$ cat src/rtl/i2c_pkg.sv
// Shared types and constants for the I2C byte receiver.
// State encoding, default address and field widths live here.
package i2c_pkg;

    localparam int ADDR_BITS = 7;
    localparam int DATA_BITS = 8;

    localparam logic [ADDR_BITS-1:0] DEFAULT_DEVICE_ADDR = 7'h2A;

    typedef enum logic [2:0] {
        ST_IDLE,
        ST_ADDR,
        ST_ADDR_ACK,
        ST_DATA,
        ST_DATA_ACK,
        ST_IGNORE
    } state_e;

endpackage

$ cat src/rtl/i2c_edge_detect.sv
// SCL edge detector: compares synchronized SCL with a one-cycle-old copy.
// The delayed copy resets high so an idle bus shows no spurious edge.
module i2c_edge_detect (
    input  logic clk,
    input  logic reset,
    input  logic scl,
    output logic rise,
    output logic fall
);

    logic scl_q;

    // Delayed copy of SCL.
    always_ff @(posedge clk) begin
        if (reset) scl_q <= 1'b1;
        else       scl_q <= scl;
    end

    assign rise = scl & ~scl_q;
    assign fall = ~scl & scl_q;

endmodule

$ cat src/rtl/i2c_byte_receiver.sv
// I2C write-only peripheral receiver with a one-byte output buffer.
// I2C_RX_ADDR_FILTER_EN: match DEVICE_ADDR; undefined ACKs any write address.
module i2c_byte_receiver
    import i2c_pkg::*;
#(
    parameter logic [ADDR_BITS-1:0] DEVICE_ADDR = DEFAULT_DEVICE_ADDR
) (
    input  logic                 clk,
    input  logic                 reset,
    input  logic                 scl_sync,
    input  logic                 sda_sync,
    input  logic                 start_pulse,
    input  logic                 stop_pulse,
    output logic                 sda_oe,
    output logic [DATA_BITS-1:0] byte_data,
    output logic                 byte_valid,
    input  logic                 byte_ready,
    output logic                 frame_start,
    output logic                 overrun
);

`ifdef I2C_RX_ADDR_FILTER_EN
    localparam bit FILTER_EN = 1'b1;
`else
    localparam bit FILTER_EN = 1'b0;
`endif

    logic scl_rise;
    logic scl_fall;

    i2c_edge_detect u_edge (
        .clk   (clk),
        .reset (reset),
        .scl   (scl_sync),
        .rise  (scl_rise),
        .fall  (scl_fall)
    );

    state_e               state_q;
    logic [2:0]           cnt_q;
    logic [DATA_BITS-1:0] shift_q;
    logic [DATA_BITS-1:0] data_q;
    logic                 sda_oe_q;
    logic                 valid_q;
    logic                 fs_q;
    logic                 ovr_q;
    logic                 ack_on_q;
    logic                 first_q;

    logic [DATA_BITS-1:0] shift_d;
    logic                 last_bit;
    logic                 addr_ok;
    logic                 can_load;

    assign shift_d  = {shift_q[DATA_BITS-2:0], sda_sync};
    assign last_bit = (cnt_q == 3'd7);
    assign addr_ok  = (shift_d[0] == 1'b0) &&
                      (!FILTER_EN || (shift_d[7:1] == DEVICE_ADDR));
    assign can_load = !valid_q || byte_ready;

    // Protocol FSM with registered outputs and output-buffer handshake.
    always_ff @(posedge clk) begin
        if (reset) begin
            state_q  <= ST_IDLE;
            cnt_q    <= 3'd0;
            shift_q  <= '0;
            data_q   <= '0;
            sda_oe_q <= 1'b0;
            valid_q  <= 1'b0;
            fs_q     <= 1'b0;
            ovr_q    <= 1'b0;
            ack_on_q <= 1'b0;
            first_q  <= 1'b0;
        end else begin
            fs_q <= 1'b0;
            if (valid_q && byte_ready) valid_q <= 1'b0;

            if (start_pulse) begin
                state_q  <= ST_ADDR;
                cnt_q    <= 3'd0;
                shift_q  <= '0;
                sda_oe_q <= 1'b0;
                ack_on_q <= 1'b0;
            end else if (stop_pulse) begin
                state_q  <= ST_IDLE;
                cnt_q    <= 3'd0;
                shift_q  <= '0;
                sda_oe_q <= 1'b0;
                ack_on_q <= 1'b0;
            end else begin
                unique case (state_q)
                    ST_ADDR: begin
                        if (scl_rise) begin
                            shift_q <= shift_d;
                            cnt_q   <= cnt_q + 3'd1;
                            if (last_bit) begin
                                state_q  <= addr_ok ? ST_ADDR_ACK : ST_IGNORE;
                                ack_on_q <= 1'b0;
                                first_q  <= 1'b1;
                            end
                        end
                    end
                    ST_ADDR_ACK, ST_DATA_ACK: begin
                        if (scl_fall) begin
                            if (!ack_on_q) begin
                                sda_oe_q <= 1'b1;
                                ack_on_q <= 1'b1;
                            end else begin
                                sda_oe_q <= 1'b0;
                                ack_on_q <= 1'b0;
                                state_q  <= ST_DATA;
                                cnt_q    <= 3'd0;
                            end
                        end
                    end
                    ST_DATA: begin
                        if (scl_rise) begin
                            shift_q <= shift_d;
                            cnt_q   <= cnt_q + 3'd1;
                            if (last_bit) begin
                                first_q <= 1'b0;
                                if (can_load) begin
                                    data_q   <= shift_d;
                                    valid_q  <= 1'b1;
                                    fs_q     <= first_q;
                                    ack_on_q <= 1'b0;
                                    state_q  <= ST_DATA_ACK;
                                end else begin
                                    ovr_q <= 1'b1;
                                end
                            end
                        end
                    end
                    default: begin
                    end
                endcase
            end
        end
    end

    assign sda_oe      = sda_oe_q;
    assign byte_data   = data_q;
    assign byte_valid  = valid_q;
    assign frame_start = fs_q;
    assign overrun     = ovr_q;

endmodule

$ cat config.mk
export PLATFORM = ihp-sg13g2
export DESIGN_NAME = i2c_byte_receiver
export DESIGN_NICKNAME = d
export VERILOG_FILES = /design/src/rtl/i2c_pkg.sv /design/src/rtl/i2c_edge_detect.sv /design/src/rtl/i2c_byte_receiver.sv
export SDC_FILE = /design/constraint.sdc
export NUM_CORES = 1
export LEC_CHECK = 0
export BUFFER_PORTS_ARGS = -buffer_cell sg13g2_buf_2
export CAP_MARGIN = 20
export CORE_ASPECT_RATIO = 1.4
export CORE_MARGIN = 18
export CORE_UTILIZATION = 40
export DETAILED_ROUTE_END_ITERATION = 8
export PLACE_DENSITY_LB_ADDON = 0.3
export SLEW_MARGIN = 10
export SYNTH_ARGS = -nofsm -noshare
export SYNTH_HDL_FRONTEND = slang
export SYNTH_SLANG_ARGS = --single-unit
$ cat constraint.sdc
create_clock -name clk -period 1 [get_ports clk]
set_input_delay 0.05 -clock clk [delete_from_list [all_inputs] [get_ports clk]]
set_output_delay 0.05 -clock clk [all_outputs]
set_load 0.05 [all_outputs]
==> metrics, run 1 <==
design area=0.00315 mm2; post-synth top area share=0.544; pwr/cell area=648 mW/mm2; WS Path Type=reg -> reg; Congestion Overflow GR=0; Placement Cell Area=0.00299 mm2; IO Port Bufs=18; peak supply drop=6.91 mV; final HPWL from detailed placement=3.47 mm; WL per Instance=20.5 um; setup TNS=0 ps; H-tree levels=2; tap cells=0; GRT Resource Usage Total=0.0506; initial core utilization=0.417; final setup fails=0; Area Growth Syn to Fin=25.0%; Cell Count, Final, Fillers Out=221; Initial DRT Pass Iterations=4; Synth Area per Inst=16.5 um2; first-pass GRT wire length=7.44 mm; status=finished clean; transition time of the tightest slew-check pin=213 ps; Post-layout nets=227; Yosys cell types=27; Post-Syn Instances=153; Clock Tree Root=buf_4; die height=130 um; Clock Sinks=28; final core occ=0.521; Setup WS pre-CTS=3.71 ps; Max Root-Sink Buffers=2; CTS tree=done; CP Capture Type=flop; Synth warnings=1; Leakage=0.194 uW; ranking of synthesized cells by area=dfrbpq_1 54%, a21oi_1 7.9%, nand2_1 5.5%; clk slew on worst S/H paths=50 ps; WP data required=1070 ps; most frequent cells in the layout=28 x tiehi, 24 x dfrbpq_1, 22 x buf_2; final period utilization=0.991; placed cell count=210; Worst Skew=6.25 ps; final critical-path required period=991 ps; max-fanout violation count=0; Yosys reg bits=28; Skew-Pair Late Insertion Delay=200 ps; sequential cell area fraction in the yosys report=0.544; Critical Path Fanout Max=5; commonest non-fill, non-tap cell in the layout=tiehi; Critical Path Start Type=flop; HP Class=in -> reg; Cell Area, Synth=0.00252 mm2; share of cells above drive strength 1=0.176; vias per cell=5.54; final hold violations=0; CTS Buf Count=5; antenna fix cells=0; final worst slack=8.85 ps; vias=1225; Max Fclk=1.01 GHz; row count=24; Die Wd=103 um; worst endpoint data arrival time=1070 ps; Core ar.=0.00605 mm2; post-route ant nets=0; Residual DRC=0; routability cong.=0.452; largest net degree at the start of global routing=9; Synth area leader=dfrbpq_1; maximum capacitance violations=0; IO Pins=19; FILL cells=354; DR iter-0 viols=86; RSZ-0062 raised after global routing=yes; vias in the first global route=1252; initial antenna violation count=0; Pins Over Slew Limit=0; Max transition margin=0.915; routed wire length=4.54 mm; CTS Hold Buffers Added=0; Die ar.=0.0134 mm2
==> Yosys cell counts <==
master and n:
inv_1 5, xor2_1 1, nor2b_1 6, tiehi 1, o21ai_1 13, nor4_1 1
buf_8 1, and4_1 1, a22oi_1 2, a21o_1 1, dfrbpq_1 28, or4_1 1
nand4_1 10, nand3_1 6, buf_2 1, a221oi_1 1, nor3_1 1, a21oi_1 22
nand2b_1 7, and3_1 3, nand2_1 19, buf_1 8, or2_1 2, and2_1 3
nand3b_1 1, mux2_1 2, nor2_1 6
==> worst paths after layout <==
check	cells past startpoint	start	slack [ps]	endpoint
setup / recovery	4	state_q[2]$_SDFFE_PP0P_	9	ack_on_q$_SDFFE_PP0P_
hold / removal	3	sda_sync	40	shift_q[0]$_SDFFE_PP0P_
setup reg to reg	4	state_q[2]$_SDFFE_PP0P_	9	ack_on_q$_SDFFE_PP0P_
hold reg to reg	2	first_q$_SDFFE_PP0P_	300	frame_start$_SDFF_PP0_
==> kinds of logic after synthesis <==
| kind of cell | count (synthesis) | synth area share |
|---|---|---|
| XOR/XNOR | 1 | 0.00576 |
| AND/OR/NAND/NOR | 67 | 0.241 |
| other | 1 | 0.00288 |
| flip-flops | 28 | 0.544 |
| AO/OA/AOI/OAI | 39 | 0.145 |
| multiplexers | 2 | 0.0144 |
| buffers and inverters | 15 | 0.0468 |
==> stage by stage <==
step	hold slack, ps	total power [uW]
final	41.3	2040
after floorplan	109	1570
after detailed placement	246	1600
after CTS	35.7	2060
after global placement	238	1600
after global routing	35.5	2110
==> metal layers <==
layer	wire length [um]	up-vias	track usage
Metal1	-	661	-
Metal2	2740	540	0.145
Metal3	1680	24	0.0667
Metal4	115	0	0.00107
Metal5	0	-	0
==> what timing repair did <==
action / 4_1_cts / 5_1_grt
pin swaps: 5 / 12
setup endpoints to repair: 6 / 26
resized for setup: 2 / 10
setup buffers: 3 / 0
==> final cells by class <==
cell class                 instances  area, um2  share of cell area
sequential                        28       1380               0.437
clock buffer                       8       94.3              0.0299
timing repair buffer              43        415               0.132
tie                               28        203              0.0644
multi-input combinational        109       1030               0.328
inverter                           5       27.2             0.00863
==> report_power, final <==
part	internal [uW]	switching (uW)
clock network	219	244
registers	1510	2.73
logic	23.9	42.1
total	1750	289
==> worst max-delay path, stage by stage (launching register included) <==
cell,delay (ps)
dfrbpq_2,220
xor2_1,200
and3_1,200
mux2_1,170
a21oi_1,70
==> flip-flops by register name (all words and copies together), names as in the netlist, 3 cells and up <==
| name | flops |
|---|---|
| state_q | 3 |
| cnt_q | 3 |
| shift_q | 7 |
| byte_data | 8 |
Note: power is estimated with default switching activity, not from simulation.
==> inputs of run 2 (changes only) <==
- CELL_PAD_IN_SITES_DETAIL_PLACEMENT: unset -> 0
- CELL_PAD_IN_SITES_GLOBAL_PLACEMENT: unset -> 1
- SKIP_LAST_GASP: unset -> 1
==> run 2 against run 1 <==
Design area down 0.75%. Count of clock-buffer cells in the layout unchanged. Via count fell by 1.5%. Hold slack lost 13 ps. Critical endpoint is now byte_data[2]$_SDFFE_PP0P_.
==> metrics, run 2 (synthesized netlist as in run 1, its figures left out) <==
status=finished clean; slowest cell delay on critical path=190 ps; slowest CP cell=dfrbpq_1; net switching power=286 uW; crit path cell chain=and3_1 -> and4_1 -> buf_8 -> nand4_1 -> a21oi_1; Clock Tree Root=buf_4; most frequent cells in the layout=28 x tiehi, 28 x buf_1, 25 x dfrbpq_1; overall power=2040 uW; DR iter-0 viols=68; Residual DRC=0; CTS Buf Count=5; worst endpoint data arrival time=1040 ps; Clock Sinks=28; Core ar.=0.00605 mm2; CP Capture Type=flop; Pins Over Slew Limit=0; Max Root-Sink Buffers=2; Hold Slack=28.4 ps; pwr/cell area=651 mW/mm2; share of cells above drive strength 1=0.142; FILL cells=376; Comb power frac=0.032; Congestion Overflow GR=0; vias in the first global route=1255; setup TNS=0 ps; final setup fails=0; WL Metal3=1.74 mm; WP data required=1070 ps; tap cells=0; Largest register FFs=8; maximum capacitance violations=0; Post-layout nets=231; clk slew on worst S/H paths=50 ps; WL Metal4=72 um; Initial DRT Pass Iterations=4; initial antenna violation count=0; largest net degree at the start of global routing=9; IO Pins=19; row count=24; routed wire length=4.28 mm; Skew-Pair Late Insertion Delay=200 ps; Critical Path Start Type=flop; Die ar.=0.0134 mm2; H-tree levels=2; post-route ant nets=0; CTS tree=done; Die Wd=103 um; max-fanout violation count=0; clock share of power=0.226; GRT Resource Usage Total=0.0464; Max transition margin=0.931; final period utilization=0.973; HP Class=in -> reg; WS Path Type=reg -> reg; Leakage=0.190 uW; first-pass GRT wire length=7.00 mm; antenna fix cells=0; WL per Instance=19.0 um; vias=1207; Max Fclk=1.03 GHz; transition time of the tightest slew-check pin=172 ps; peak supply drop=3.64 mV; Area Growth Syn to Fin=24.1%; initial core utilization=0.417; final hold violations=0; vias per cell=5.36; internal power of the cells=1750 uW; die height=130 um; Worst Skew=6.95 ps; Net Sw Frac=0.140; final HPWL from detailed placement=3.32 mm; Seq pwr share=0.742; RSZ-0062 raised after global routing=yes; routed length on Metal2=2.48 mm; Critical Path Fanout Max=8; IO Port Bufs=18; final critical-path required period=973 ps; routability cong.=0.456
==> run 2: changes by cell type in the layout (fill, tap and decap cells not counted), sizes merged <==
cell / delta
buf: +4
==> run 2: final cells by class <==
cell class | instances | area, um2 | area share
Clock buffer | 8 | 94.3 | 0.0301
Inverter | 5 | 27.2 | 0.00870
Tie cell | 28 | 203 | 0.0649
Timing Repair Buffer | 47 | 396 | 0.126
Sequential cell | 28 | 1380 | 0.440
Multi-Input combinational cell | 109 | 1030 | 0.330
==> run 2: path summary, 6_finish.rpt <==
path | from | end | slack, ps | depth (start not counted)
worst min register to register | overrun$_SDFFE_PP0P_ | overrun$_SDFFE_PP0P_ | 290 | 2
worst max register to register | cnt_q[1]$_SDFFE_PP0P_ | byte_data[2]$_SDFFE_PP0P_ | 30 | 5
worst min-delay path | reset | overrun$_SDFFE_PP0P_ | 30 | 2
worst max-delay path | cnt_q[1]$_SDFFE_PP0P_ | byte_data[2]$_SDFFE_PP0P_ | 30 | 5
==> run 2: timing repair <==
action	4_1_cts	5_1_grt
gates resized for setup	0	5
setup endpoints to repair	8	26
hold buffers	0	0
setup buffers	4	2
cloned	0	0
pin swaps	3	3
==> run 2: critical path, delay by kind of cell (launching register included) <==
kind / cells / cell delay (ps)
DFF: 1 / 190
and+or+nand+nor: 3 / 470
AOI/OAI and AO/OA: 1 / 100
buffers and inverters: 1 / 90
==> run 2: power groups by stage <==
stage | Clock, uW | Sequential (uW) | Combinational [uW]
floorplan | 0 | 1530 | 38.1
global placement | 0 | 1530 | 62.1
detailed placement | 0 | 1530 | 62.5
CTS | 475 | 1510 | 62.9
global route | 510 | 1510 | 74.8
finish | 460 | 1510 | 66.2
==> run 2: routing by layer <==
metal / up-vias / global-route usage / part of all wire
Metal5: - / 0 / 0
Metal4: 0 / 0.000357 / 0.017
Metal3: 15 / 0.0661 / 0.41
Metal2: 519 / 0.127 / 0.58
Metal1: 673 / - / -
==> run 2: stage by stage <==
step           worst slack [ps]  cell area, um2  instances  utilization
6_report                   26.8            3130        225        0.517
5_1_grt                   -73.8            3130        225        0.517
4_1_cts                   -8.81            3110        224        0.514
3_5_place_dp               2.34            2990        212        0.493
3_3_place_gp               19.7            2990        212        0.493
2_1_floorplan              8.86            2720        180            -
==> inputs of run 3 (changes only) <==
- RECOVER_POWER: unset -> 100
==> run 3 against run 2 <==
Critical endpoint unchanged. Largest cell class unchanged. Cell count unchanged. Via count down 0.25%. Setup slack about the same. First-iteration DRC count up 12%. Hold slack better by 18 ps. Count of clock-buffer cells in the layout unchanged. Critical path type unchanged. Die area unchanged. Sequential power about the same.
==> metrics, run 3 (synthesized netlist as in run 1, its figures left out) <==
status=finished clean; final hold violations=0; Clock Sinks=28; WL Metal3=1.72 mm; Post-layout nets=231; first-pass GRT wire length=7.00 mm; WL per Instance=19.0 um; Largest delay share family, worst path=simple AND/OR/NAND/NOR gates; Worst Skew=6.85 ps; vias=1204; WS Path Type=reg -> reg; antenna fix cells=0; Congestion Overflow GR=0; die height=130 um; vias per cell=5.35; GRT Resource Usage Total=0.0464; H-tree levels=2; row count=24; max-fanout violation count=0; HP Class=in -> reg; slowest cell delay on critical path=190 ps; final critical-path required period=973 ps; tap cells=0; initial core utilization=0.417; RSZ-0062 raised after global routing=yes; crit path cell chain=and3_1 -> and4_1 -> buf_8 -> nand4_1 -> a21oi_1; worst endpoint data arrival time=1040 ps; clk slew on worst S/H paths=50 ps; commonest non-fill, non-tap cell in the layout=buf_1; Die Wd=103 um; placed cell count=212; IO Port Bufs=18; Die ar.=0.0134 mm2; Worst Path Buf+Inv=1; CTS Hold Buffers Added=0; Core ar.=0.00605 mm2; Critical Path Fanout Max=8; Skew-Pair Late Insertion Delay=200 ps; Residual DRC=0; final setup fails=0; CTS Buf Count=5; largest net degree at the start of global routing=9; Max transition margin=0.910; transition time of the tightest slew-check pin=225 ps; IO Pins=19; CP Capture Type=flop; Clock Tree Root=buf_4; peak supply drop=3.64 mV; routed wire length=4.27 mm; initial antenna violation count=0; Pins Over Slew Limit=0; Max Root-Sink Buffers=2; final HPWL from detailed placement=3.32 mm; post-route ant nets=0; design area=0.00311 mm2; DR iter-0 viols=76; most frequent cells in the layout=41 x buf_1, 28 x tiehi, 25 x dfrbpq_1; routed length on Metal2=2.46 mm; routability cong.=0.456; Critical Path Start Type=flop; WP data required=1070 ps; CTS tree=done; Largest register FFs=8; slowest CP cell=dfrbpq_1; FILL cells=381; Max Fclk=1.03 GHz; final period utilization=0.973; multi-input logic area=0.00103 mm2; Placement Cell Area=0.00299 mm2; WL Metal4=83 um; maximum capacitance violations=0; share of cells above drive strength 1=0.0844; Area Growth Syn to Fin=23.2%; Cell Count, Final, Fillers Out=225; vias in the first global route=1255; Seq. cell area=0.00138 mm2; Initial DRT Pass Iterations=4; Hold Slack=46.2 ps; pwr/cell area=656 mW/mm2; Leakage=0.189 uW
run 3: per-layer routing:
metal / track usage / vias up / share of wire
Metal5: 0 / - / 0
Metal4: 0.000357 / 0 / 0.019
Metal3: 0.0661 / 18 / 0.40
Metal2: 0.127 / 513 / 0.58
Metal1: - / 673 / -
run 3: where the power goes:
part           internal (uW)  switching, uW  total [uW]
Combinational           22.7           43.0        65.7
Clock                    219            240         459
Sequential              1510           1.86        1510
Total                   1750            285        2040
run 3: metrics by stage:
stage	setup WS, ps	power, uW	util	TNS (ps)
after floorplan	8.86	1570	-	0
after global placement	19.7	1600	0.493	0
after detailed placement	2.34	1600	0.493	0
after CTS	-8.81	2050	0.514	-14.6
after global routing	-73.8	2090	0.513	-569
final	26.6	2040	0.513	0
run 3: repair_timing:
item	in CTS	in global routing
setup buffers	4	2
pin swaps	3	3
setup endpoints to repair	8	26
gates resized for setup	0	5
run 3: final timing paths:
kind                          endpoint  cells past startpoint             startpoint  slack [ps]
max          byte_data[2]$_SDFFE_PP0P_                      5  cnt_q[1]$_SDFFE_PP0P_          30
min            u_edge.scl_q$_SDFF_PP1_                      2               scl_sync          50
max reg2reg  byte_data[2]$_SDFFE_PP0P_                      5  cnt_q[1]$_SDFFE_PP0P_          30
min reg2reg       overrun$_SDFFE_PP0P_                      2   overrun$_SDFFE_PP0P_         290
run 3: worst reg2reg max path, stage delays in order (launching register included):
cell and delay, ps:
dfrbpq_1 190, and3_1 150, and4_1 190, buf_8 90, nand4_1 130, a21oi_1 100
run 3: cell type report:
type / instances / share of cell area
inverter: 5 / 0.00876
tie: 28 / 0.0654
timing repair buffer: 47 / 0.120
clock buffer: 8 / 0.0304
multi-input combinational: 109 / 0.332
sequential: 28 / 0.443
